$ cat config.mk
export PLATFORM = ihp-sg13g2
export DESIGN_NAME = button_event_arbiter_flat
export DESIGN_NICKNAME = d
export VERILOG_FILES = /design/src/rtl/button_event_arbiter_pkg.sv /design/src/rtl/button_event_arbiter_if.sv /design/src/rtl/button_event_arbiter_edge.sv /design/src/rtl/button_event_arbiter.sv /design/src/flat_wrapper.sv
export SDC_FILE = /design/constraint.sdc
export NUM_CORES = 1
export LEC_CHECK = 0
export BUFFER_PORTS_ARGS = -buffer_cell sg13g2_buf_2
export CORE_AREA = 18 18 81 84
export CTS_CLUSTER_DIAMETER = 30
export DETAILED_ROUTE_END_ITERATION = 7
export DIE_AREA = 0 0 99 102
export HOLD_SLACK_MARGIN = 0.05
export PLACE_DENSITY = 0.71
export SETUP_SLACK_MARGIN = 0.02
export SYNTH_ARGS = -nofsm -noshare
export SYNTH_HDL_FRONTEND = slang
export SYNTH_HIERARCHICAL = 1
export SYNTH_SLANG_ARGS = --single-unit
$ cat constraint.sdc
create_clock -name CLOCK -period 0.82 [get_ports CLOCK]
set_input_delay 0.164 -clock CLOCK [delete_from_list [all_inputs] [get_ports CLOCK]]
set_output_delay 0.164 -clock CLOCK [all_outputs]
set_load 0.02 [all_outputs]
$ cat src/rtl/button_event_arbiter_pkg.sv
// Shared constants and helpers for the button event arbiter.
// Holds the FSM encoding, the ID width helper and the round-robin pick function.
package button_event_pkg;

  localparam logic [0:0] ST_IDLE  = 1'b0;
  localparam logic [0:0] ST_OFFER = 1'b1;

  localparam int MAX_BTN = 8;

  function automatic int clog2_id(input int n);
    for (int w = 0; w < 32; w++) begin
      if ((1 << w) >= n) return w;
    end
    return 32;
  endfunction

  // First set request found scanning upward from last+1, wrapping modulo n.
  function automatic logic [2:0] rr_pick(input logic [MAX_BTN-1:0] req,
                                         input logic [2:0] last,
                                         input int n);
    logic [2:0] r_sel;
    logic [2:0] idx;
    r_sel = last;
    for (int k = n; k >= 1; k--) begin
      idx = 3'((int'(last) + k) % n);
      if (req[idx]) r_sel = idx;
    end
    return r_sel;
  endfunction

endpackage

$ cat src/rtl/button_event_arbiter_if.sv
// Event channel between the arbiter (master) and the game-state controller (slave).
interface button_event_arbiter_if #(parameter int ID_W = 2);
  logic            EventValid;
  logic            EventReady;
  logic [ID_W-1:0] EventId;

  modport master (output EventValid, output EventId, input EventReady);
  modport slave  (input EventValid, input EventId, output EventReady);
endinterface

$ cat src/rtl/button_event_arbiter_edge.sv
// Per-button press detector: one-cycle event strobe on a falling edge.
// With BTN_AUTOREPEAT_EN defined, a held button also emits periodic repeat strobes.
module button_edge_detect #(
  parameter int unsigned REPEAT_CYCLES = 25000000,
  parameter int          REPEAT_W      = 25
) (
  input  logic CLOCK,
  input  logic Reset,
  input  logic i_btn,
  output logic o_event,
  output logic o_repeat
);

  logic r_prev_q;
  logic w_press;

  assign w_press = r_prev_q & ~i_btn;

  // prev_q resets to 0 so a button already held low at reset never looks like a press
  always_ff @(posedge CLOCK) begin
    if (Reset) r_prev_q <= 1'b0;
    else       r_prev_q <= i_btn;
  end

`ifdef BTN_AUTOREPEAT_EN
  logic [REPEAT_W-1:0] r_cnt;
  logic                w_wrap;

  assign w_wrap = ~i_btn & (r_cnt == REPEAT_W'(REPEAT_CYCLES - 1));

  always_ff @(posedge CLOCK) begin
    if (Reset || i_btn || w_press) r_cnt <= '0;
    else if (w_wrap)               r_cnt <= '0;
    else                           r_cnt <= r_cnt + 1'b1;
  end

  assign o_event  = w_press | w_wrap;
  assign o_repeat = w_wrap & ~w_press;
`else
  logic w_unused_repeat;
  assign w_unused_repeat = ^(REPEAT_W'(REPEAT_CYCLES));
  assign o_event  = w_press;
  assign o_repeat = 1'b0;
`endif

endmodule

$ cat src/rtl/button_event_arbiter.sv
// Press-event arbiter: pending/overrun flags per button, round-robin grant, valid/ready offer FSM.
// Optional auto-repeat is enabled by defining BTN_AUTOREPEAT_EN.
module button_event_arbiter
  import button_event_pkg::*;
#(
  parameter int          NUM_BTN       = 4,
  parameter int          ID_W          = 2,
  parameter int unsigned REPEAT_CYCLES = 25000000,
  parameter int          REPEAT_W      = 25
) (
  input  logic                  CLOCK,
  input  logic                  Reset,
  input  logic [NUM_BTN-1:0]    ButtonIn,
  button_event_arbiter_if.master ev_if,
  output logic [NUM_BTN-1:0]    Overrun
);

  logic [NUM_BTN-1:0] w_event;
  logic [NUM_BTN-1:0] w_repeat;
  logic [NUM_BTN-1:0] w_clr;
  logic [NUM_BTN-1:0] r_pending;
  logic [NUM_BTN-1:0] r_overrun;
  logic [0:0]         r_state;
  logic               r_valid;
  logic [ID_W-1:0]    r_id;
  logic [ID_W-1:0]    r_last;
  logic               w_hs;
  logic [MAX_BTN-1:0] w_req;
  logic [2:0]         w_pick;

  for (genvar g = 0; g < NUM_BTN; g++) begin : g_btn
    button_edge_detect #(
      .REPEAT_CYCLES(REPEAT_CYCLES),
      .REPEAT_W     (REPEAT_W)
    ) u_edge (
      .CLOCK   (CLOCK),
      .Reset   (Reset),
      .i_btn   (ButtonIn[g]),
      .o_event (w_event[g]),
      .o_repeat(w_repeat[g])
    );
  end

  always_comb begin
    w_req = '0;
    w_req[NUM_BTN-1:0] = r_pending;
    w_pick = rr_pick(w_req, 3'(r_last), NUM_BTN);
  end

  assign w_hs  = (r_state == ST_OFFER) && ev_if.EventReady;
  assign w_clr = w_hs ? (NUM_BTN'(1) << r_id) : '0;

  // A new event on the button being cleared wins, so it is neither lost nor flagged as overrun.
  always_ff @(posedge CLOCK) begin
    if (Reset) begin
      r_state   <= ST_IDLE;
      r_valid   <= 1'b0;
      r_id      <= '0;
      r_last    <= ID_W'(NUM_BTN - 1);
      r_pending <= '0;
      r_overrun <= '0;
    end else begin
      r_pending <= (r_pending & ~w_clr) | w_event;
      r_overrun <= r_overrun | (w_event & ~w_repeat & r_pending & ~w_clr);
      if (r_state == ST_IDLE) begin
        if (|r_pending) begin
          r_id    <= ID_W'(w_pick);
          r_valid <= 1'b1;
          r_state <= ST_OFFER;
        end
      end else if (w_hs) begin
        r_last  <= r_id;
        r_valid <= 1'b0;
        r_state <= ST_IDLE;
      end
    end
  end

  assign ev_if.EventValid = r_valid;
  assign ev_if.EventId    = r_id;
  assign Overrun          = r_overrun;

endmodule

$ cat src/flat_wrapper.sv
// flat-port wrapper written by rule: the top's interface ports become plain ports
module button_event_arbiter_flat import button_event_pkg::*;
#(
  parameter int          NUM_BTN       = 4,
  parameter int          ID_W          = 2,
  parameter int unsigned REPEAT_CYCLES = 25000000,
  parameter int          REPEAT_W      = 25
)
  (CLOCK, Reset, ButtonIn, Overrun, ev_if_EventValid, ev_if_EventId, ev_if_EventReady);
  button_event_arbiter_if #(.ID_W(ID_W)) ev_if_i ();
  input  logic CLOCK;
  input  logic Reset;
  input  logic [NUM_BTN-1:0] ButtonIn;
  output logic [NUM_BTN-1:0] Overrun;
  output wire logic [$bits(ev_if_i.EventValid)-1:0] ev_if_EventValid;
  output wire logic [$bits(ev_if_i.EventId)-1:0] ev_if_EventId;
  input wire logic [$bits(ev_if_i.EventReady)-1:0] ev_if_EventReady;
  assign ev_if_EventValid = ev_if_i.EventValid;
  assign ev_if_EventId = ev_if_i.EventId;
  assign ev_if_i.EventReady = ev_if_EventReady;
  button_event_arbiter #(.NUM_BTN(NUM_BTN), .ID_W(ID_W), .REPEAT_CYCLES(REPEAT_CYCLES), .REPEAT_W(REPEAT_W)) u_core (.CLOCK(CLOCK), .Reset(Reset), .ButtonIn(ButtonIn), .ev_if(ev_if_i), .Overrun(Overrun));
endmodule
$ cat ihp-sg13g2_excerpts/config.mk
# Excerpt of ihp-sg13g2/config.mk
# The design's config.mk overrides what is set with ?=.
export DONT_USE_CELLS += \
sg13g2_lgcp_1 \
sg13g2_sighold \
sg13g2_slgcp_1 \
sg13g2_dfrbp_2
export IO_PLACER_V ?= Metal2
export IO_PLACER_H ?= Metal3
export CORE_MARGIN ?= 17.5
export PLACE_DENSITY ?= 0.65
export MIN_ROUTING_LAYER    ?= Metal2
export MAX_ROUTING_LAYER    ?= Metal5
$ cat ihp-sg13g2_excerpts/tech.lef
# Excerpt of ihp-sg13g2/lef/sg13g2_tech.lef
LAYER Metal2
  TYPE ROUTING ;
  DIRECTION VERTICAL ;
  PITCH 0.48 ;
  WIDTH 0.20 ;
END Metal2
LAYER Metal3
  TYPE ROUTING ;
  DIRECTION HORIZONTAL ;
  PITCH 0.42 ;
  WIDTH 0.20 ;
END Metal3
LAYER Metal4
  TYPE ROUTING ;
  DIRECTION VERTICAL ;
  PITCH 0.48 ;
  WIDTH 0.20 ;
END Metal4
LAYER Metal5
  TYPE ROUTING ;
  DIRECTION HORIZONTAL ;
  PITCH 0.42 ;
  WIDTH 0.20 ;
END Metal5
# Excerpt of ihp-sg13g2/lef/sg13g2_stdcell.lef
SITE CoreSite
  CLASS CORE ;
  SIZE 0.48 BY 3.78 ;
END CoreSite
$ cat ihp-sg13g2_excerpts/setRC.tcl
# Excerpt of ihp-sg13g2/setRC.tcl
# Resistance in kohm and capacitance in pF, per um of wire. Final timing uses extracted values instead.
set_layer_rc -layer Metal2 -resistance 2.53519E-03 -capacitance 1.69121E-04
set_layer_rc -layer Metal3 -resistance 1.54329E-03 -capacitance 1.82832E-04
set_layer_rc -layer Metal4 -resistance 6.31424E-04 -capacitance 1.66454E-04
set_layer_rc -layer Metal5 -resistance 6.84051E-04 -capacitance 8.57431E-05
set_wire_rc -signal -resistance 2.07259E-03 -capacitance 1.73072E-04
set_wire_rc -clock -resistance 2.48603E-03 -capacitance 1.44812E-04
$ cat ihp-sg13g2_excerpts/cells.lib
/* Parts of the Liberty data used for synthesis and timing (excerpt, values as in the source). It
   holds, for a selection of cell families, the type with the most total area after synthesis. Some
   cells of the worst setup path after layout are included. Delay tables are given for some arcs of
   that path. Where several tables fit an arc's edges, the slowest sets its delay; tables that set
   no delay on this path are left out. The other tables are samples, cut to their first index
   points. Other cells, attributes and tables are omitted. */
/* ihp-sg13g2/lib/sg13g2_stdcell_typ_1p20V_25C.lib */
library (sg13g2_stdcell_typ_1p20V_25C) {
  delay_model : table_lookup;
  capacitive_load_unit (1,pf);
  leakage_power_unit : "1pW";
  time_unit : "1ns";
  voltage_unit : "1V";
  nom_temperature : 25;
  nom_voltage : 1.2;
  operating_conditions (sg13g2_stdcell_typ_1p20V_25C) {
    process : 1;
    temperature : 25;
    voltage : 1.2;
  }
  power_lut_template (POWER_7x7ds1) {
    variable_1 : input_transition_time;
    variable_2 : total_output_net_capacitance;
  }
  lu_table_template (TIMING_DELAY_7x7ds1) {
    variable_1 : input_net_transition;
    variable_2 : total_output_net_capacitance;
  }
  power_lut_template (passive_POWER_7x1ds1) {
    variable_1 : input_transition_time;
  }
  cell (sg13g2_a21oi_1) {
    area : 9.072;
    cell_leakage_power : 114.477;
    pin (Y) {
      direction : "output";
      function : "!((A1*A2)+B1)";
      max_capacitance : 0.3;
    }
    pin (A1) {
      direction : "input";
      capacitance : 0.00301392;
    }
    pin (A2) {
      direction : "input";
      capacitance : 0.00304949;
    }
    pin (B1) {
      direction : "input";
      capacitance : 0.00287829;
    }
  }
  cell (sg13g2_a21oi_2) {
    area : 14.5152;
    pin (Y) {
      direction : "output";
      function : "!((A1*A2)+B1)";
      max_capacitance : 0.6;
      timing () {
        related_pin : "B1";
        timing_sense : negative_unate;
        timing_type : combinational;
        when : "(A1 * !A2)";
        cell_fall (TIMING_DELAY_7x7ds1) {
          index_1 ("0.0186, 0.0966, 0.174, 0.3294, 0.6408, 1.263, 2.5074");
          index_2 ("0.001, 0.0468, 0.078, 0.1296, 0.216, 0.36, 0.6");
          values ( \
            "0.0200406, 0.0739098, 0.108519, 0.165749, 0.261548, 0.421173, 0.687107", \
            "0.0394624, 0.119988, 0.157618, 0.216028, 0.3119, 0.471491, 0.737727", \
            "0.0497939, 0.154382, 0.198627, 0.262377, 0.360806, 0.520725, 0.786384", \
            "0.0622819, 0.205823, 0.262563, 0.340039, 0.450943, 0.616969, 0.883554", \
            "0.0789811, 0.281389, 0.358929, 0.461097, 0.599113, 0.792207, 1.0768", \
            "0.099006, 0.385669, 0.496649, 0.637281, 0.824483, 1.07112, 1.41148", \
            "0.121856, 0.518817, 0.680443, 0.886036, 1.14591, 1.48727, 1.9311" \
          );
        }
      }
    }
    pin (A1) {
      direction : "input";
      capacitance : 0.00581304;
    }
    pin (A2) {
      direction : "input";
      capacitance : 0.00608028;
    }
    pin (B1) {
      direction : "input";
      capacitance : 0.00564011;
    }
  }
  cell (sg13g2_dfrbpq_1) {
    area : 48.9888;
    cell_leakage_power : 510.516;
    pin (Q) {
      direction : "output";
      function : "IQ";
      max_capacitance : 0.3;
    }
    pin (CLK) {
      direction : "input";
      capacitance : 0.00276968;
      internal_power () {
        rise_power (passive_POWER_7x1ds1) {
          index_1 ("0.0186, 0.0966, 0.174");
          values ( \
            "0.0110468, 0.0106605, 0.0106869" \
          );
        }
      }
    }
    pin (D) {
      direction : "input";
      capacitance : 0.00141962;
    }
    pin (RESET_B) {
      direction : "input";
      capacitance : 0.00508666;
    }
    ff (IQ,IQN) {
      clear : "RESET_B'";
      clocked_on : "CLK";
      next_state : "D";
    }
  }
  cell (sg13g2_inv_1) {
    area : 5.4432;
    cell_leakage_power : 63.0032;
    pin (Y) {
      direction : "output";
      function : "!(A)";
      max_capacitance : 0.3;
    }
    pin (A) {
      direction : "input";
      capacitance : 0.00286745;
    }
  }
  cell (sg13g2_nor2b_2) {
    area : 12.7008;
    cell_leakage_power : 219.031;
    pin (Y) {
      direction : "output";
      function : "!(A+!B_N)";
      max_capacitance : 0.6;
      internal_power () {
        related_pin : "B_N";
        rise_power (POWER_7x7ds1) {
          index_1 ("0.0186, 0.0966, 0.174");
          index_2 ("0.001, 0.0468");
          values ( \
            "0.00842379, 0.00890319", \
            "0.00828632, 0.00874822", \
            "0.00822679, 0.00869709" \
          );
        }
      }
    }
    pin (A) {
      direction : "input";
      capacitance : 0.00567165;
    }
    pin (B_N) {
      direction : "input";
      capacitance : 0.00268047;
    }
  }
  cell (sg13g2_nor4_2) {
    area : 21.7728;
    pin (Y) {
      direction : "output";
      function : "!(A+B+C+D)";
      max_capacitance : 0.6;
      timing () {
        related_pin : "A";
        timing_sense : negative_unate;
        timing_type : combinational;
        cell_rise (TIMING_DELAY_7x7ds1) {
          index_1 ("0.0186, 0.0966, 0.174, 0.3294, 0.6408, 1.263, 2.5074");
          index_2 ("0.001, 0.0468, 0.078, 0.1296, 0.216, 0.36, 0.6");
          values ( \
            "0.111204, 0.386114, 0.570494, 0.875226, 1.38517, 2.23498, 3.65122", \
            "0.13666, 0.41212, 0.597162, 0.9026, 1.41326, 2.26325, 3.67965", \
            "0.153314, 0.431654, 0.616906, 0.92241, 1.43355, 2.28362, 3.69974", \
            "0.175937, 0.465974, 0.651832, 0.95763, 1.47227, 2.31937, 3.73643", \
            "0.202236, 0.523651, 0.715443, 1.02435, 1.53574, 2.3867, 3.80406", \
            "0.226634, 0.61119, 0.819002, 1.14323, 1.66535, 2.51877, 3.93516", \
            "0.251214, 0.738489, 0.981652, 1.3404, 1.89618, 2.77534, 4.20275" \
          );
        }
      }
    }
    pin (A) {
      direction : "input";
      capacitance : 0.00575888;
    }
    pin (B) {
      direction : "input";
      capacitance : 0.00571716;
    }
    pin (C) {
      direction : "input";
      capacitance : 0.00567206;
    }
    pin (D) {
      direction : "input";
      capacitance : 0.00553397;
    }
  }
  cell (sg13g2_o21ai_1) {
    area : 9.072;
    cell_leakage_power : 126.64;
    pin (Y) {
      direction : "output";
      function : "!((A1+A2)*B1)";
      max_capacitance : 0.3;
    }
    pin (A1) {
      direction : "input";
      capacitance : 0.00337155;
    }
    pin (A2) {
      direction : "input";
      capacitance : 0.0033406;
    }
    pin (B1) {
      direction : "input";
      capacitance : 0.00320963;
    }
  }
}
# Cells and area after synthesis, for the excerpt's cell types
# synth_cells_by_type
lib_cell	count	area_um2
dfrbpq_1	18	881.8
nor2b_2	8	101.6
a21oi_1	9	81.6
o21ai_1	7	63.5
inv_1	10	54.4
nor4_2	1	21.8
other types (17)	46	411.9
total	99	1616.6

# Slew, load and delay along the final worst setup path
# Extracted parasitics: loads include the wires, and delays are computed at the effective capacitance, not at the whole load.
# layout_launch
path_kind	reg-to-reg
launch_clk_at_ns	0.1871
# layout_arcs
lib_cell	pins	edges	wire_delay_in_ns	input_transition_ns	output_load_pF	cell_delay_ns	t_out_ns
dfrbpq_2	CLK to Q	rise to fall	0.0000	0.0546	0.0167	0.2055	0.3926
nor4_2	A to Y	fall to rise	0.0002	0.0385	0.0069	0.1531	0.5458
or2_2	B to X	rise to rise	0.0000	0.1186	0.0189	0.1382	0.6840
a21oi_2	B1 to Y	rise to fall	0.0001	0.0525	0.0099	0.0412	0.7253
a221oi_1	B1 to Y	fall to rise	0.0002	0.0571	0.0054	0.1481	0.8736
# layout_capture
arrival_ns	0.8736
required_time_ns	0.8586
path_slack_ns	-0.0150

==> flow_summary.ini <==
[run_status]
outcome = finished with violations
violations = negative setup slack

[global_route]
grt-ovfl-total = 0
antenna_found_initial = 0
grt_use_total = 0.0424
grt_first_pass_wirelength_um = 4510
grt_max_degree = 9
grt_pass1_vias = 759

[worst_hold_path]
whs_endpoint = u_core/g_btn[2].u_edge/r_prev_q
hold_start = ButtonIn[2]
hold_class = primary input to register
worstHoldPathCells = 2

[job]
maxCapViolCount = 0

[power_and_ir_drop]
ir_drop_mv = 3.93
power_w = 0.00181
power_density_nw_per_um2 = 885
power_leakage_nw = 130

[setup_path]
arrival_ps = 870
cp_max_fo = 4
cp_slowest_stage_delay_ps = 210
r2r_start = u_core/r_pending[1]
reg2reg_depth = 4
end_kind = register
crit_slowest_cell = dfrbpq_2
crit_type = register to register
reg2reg_to = u_core/ev_if.EventId[0]
startpoint_type = register
regToRegSetupSlack_ps = -20
path_cells = nor4_2 -> or2_2 -> a21oi_2 -> a221oi_1
crit_required_ps = 860

[finish]
nets = 155
fillers = 241
syn_to_final_growth_pct = 26.6
antenna_cells = 0
finish.utilization = 0.510
fin_cells = 148
drive_gt1_frac = 0.304

[synthesis]
synth.ff_latch_count = 18
ys_seq_area_frac = 0.545
postSynthCellCount = 99
yosysUniqueCellTypes = 23
synth_area_per_cell_um2 = 16.3
netlist_area_um2 = 1620
yosysWarnings = 8

[route]
drcViolationCount = 0
finalWirelength_um = 2810
wl_metal3_um = 1150
drt_pass1_iterations = 4
vias_per_cell = 4.97
wl_per_cell_um = 19.0
drt-metal2-wl_um = 1590
vias = 736
drt_iter0_drc = 78
metal4_length_um = 58
ant_nets = 0

[placed_design]
gp_congestion = 0.459
port_buffers = 13
dp_cells = 130
dp_hpwl_um = 2060

[floorplanning]
die_x_um = 99
dieHeight_um = 102
fp.dieArea_um2 = 10100
taps = 0
initial_core_util = 0.403
core_area_um2 = 4010
ios = 14
rows = 17

[clock_network]
cts_root_buf = buf_2
cts_tree = built
cts_hold_repair.buffers = 0
clock_path_buffers = 2
clk_pin_slew_worst_paths_ps = 50
cts_buffers = 5
cts_sinks = 18
clock_latency_ps = 190
h-tree-depth = 2

[sta]
relSlewSlack = 0.940
max_freq_mhz = 1200
rsz0062_at_grt = true
report.final.slew_viol_count = 0
setup_ws_ps = -15.0
finClkSkew_ps = 5.39
finalCritPeriodShare = 1.02
drv_fanout = 0
setup_viol = 2
period_needed_ps = 835
max_slew.worst_pin.slew_ps = 150
hold_viol = 0
[per-layer routing]
| layer | up-vias | part of all wire | GRT usage |
|---|---|---|---|
| Metal1 | 403 | - | - |
| Metal2 | 313 | 0.57 | 0.110 |
| Metal3 | 20 | 0.41 | 0.0639 |
| Metal4 | 0 | 0.021 | 0 |
| Metal5 | - | 0 | 0 |
[sequential cells by signal (all words and copies together) (netlist names)]
name	flops
u_core/r_pending	4
u_core/ev_if.EventId	2
u_core/r_last	2
u_core/r_state	1
u_core/Overrun	4
u_core/ev_if.EventValid	1
u_core/g_btn.u_edge/r_prev_q	4
[worst max-delay path by stage]
stage / start / end / cells after the start
after CTS: u_core/r_pending[1] / u_core/ev_if.EventId[0] / 4
final: u_core/r_pending[1] / u_core/ev_if.EventId[0] / 4
after global routing: u_core/r_pending[1] / u_core/ev_if.EventId[0] / 5
after global placement: ev_if_EventReady / u_core/Overrun[1] / 5
after floorplan: u_core/r_pending[2] / u_core/ev_if.EventId[0] / 4
after detailed placement: u_core/r_pending[1] / u_core/ev_if.EventId[0] / 5
[synthesized netlist by cell type, drive strengths merged]
master | count | area, um2
nand4 | 1 | 10.9
nand2 | 6 | 43.5
o21ai | 7 | 63.5
dfrbpq | 18 | 882
tiehi | 5 | 36.3
a21oi | 9 | 81.6
nand3 | 6 | 54.4
nand2b | 5 | 45.4
nor2b | 8 | 102
nor2 | 2 | 14.5
a21o | 1 | 12.7
buf | 5 | 43.5
and3 | 1 | 12.7
tielo | 4 | 29.0
inv | 11 | 61.7
nand3b | 2 | 25.4
a221oi | 1 | 14.5
nor4 | 3 | 43.5
or2 | 4 | 39.9
[what timing repair did]
action,CTS,global route
pin swaps,8,10
setup buffers,10,5
gates resized for setup,4,11
setup endpoints to repair,4,12
[report_power, final]
group          internal [W]  total, W  switching [W]
registers           0.00124   0.00127      0.0000302
clock network      0.000128  0.000319       0.000190
logic              0.000103  0.000218       0.000115
total               0.00147   0.00181       0.000336
[cells by family (layout without fill, tap and decap cells)]
| group | Yosys count | after routing | share of synthesized area |
|---|---|---|---|
| flip-flops | 18 | 18 | 0.545 |
| other | 9 | 22 | 0.0404 |
| AO/OA/AOI/OAI | 18 | 18 | 0.107 |
| buffers and inverters | 16 | 52 | 0.0651 |
| AND/OR/NAND/NOR | 38 | 38 | 0.242 |
[critical path: cells and delay by family (launching register included)]
family	cells	cell delay, ps
AO/OA/AOI/OAI	2	190
flip-flops	1	210
AND/OR/NAND/NOR	2	290
[per-stage QoR]
| stage | instance area (um2) | worst slack [ps] | setup TNS [ps] | hold WS [ps] |
|---|---|---|---|---|
| final | 2050 | -15.0 | -21.6 | 145 |
| after global routing | 2050 | -73.1 | -159 | 113 |
| after CTS | 2000 | -19.1 | -19.1 | 132 |
| after detailed placement | 1860 | -29.6 | -38.8 | 280 |
| after global placement | 1860 | 2.66 | 0 | 277 |
| after floorplan | 1710 | 70.2 | 0 | 214 |
[layout make-up]
cell class	instances	area, um2	share of cell area
Sequential cell	18	891	0.435
Multi-Input combinational cell	56	601	0.293
Inverter	11	61.7	0.0301
Clock inverter	2	10.9	0.00532
Clock buffer	5	45.4	0.0222
Timing Repair Buffer	34	278	0.136
Tie cell	22	160	0.0780
[layout by cell type, fill, tap and decap left out]
cell type  count
nand2_2        1
inv_2          1
a21o_1         1
nand2b_2       1
nor4_1         1
nand3_1        6
inv_1         12
and3_1         1
tiehi         18
buf_2         22
buf_1         17
a21oi_2        3
dfrbpq_1      13
dfrbpq_2       5
nor4_2         2
a21oi_1        6
nand2_1        5
nand2b_1       4
o21ai_1        7
tielo          4
a221oi_1       1
nand4_1        1
nor2_1         2
or2_2          2
or2_1          2
nor2b_2        8
nand3b_1       2
No activity file was read; power rests on OpenSTA's default activity.
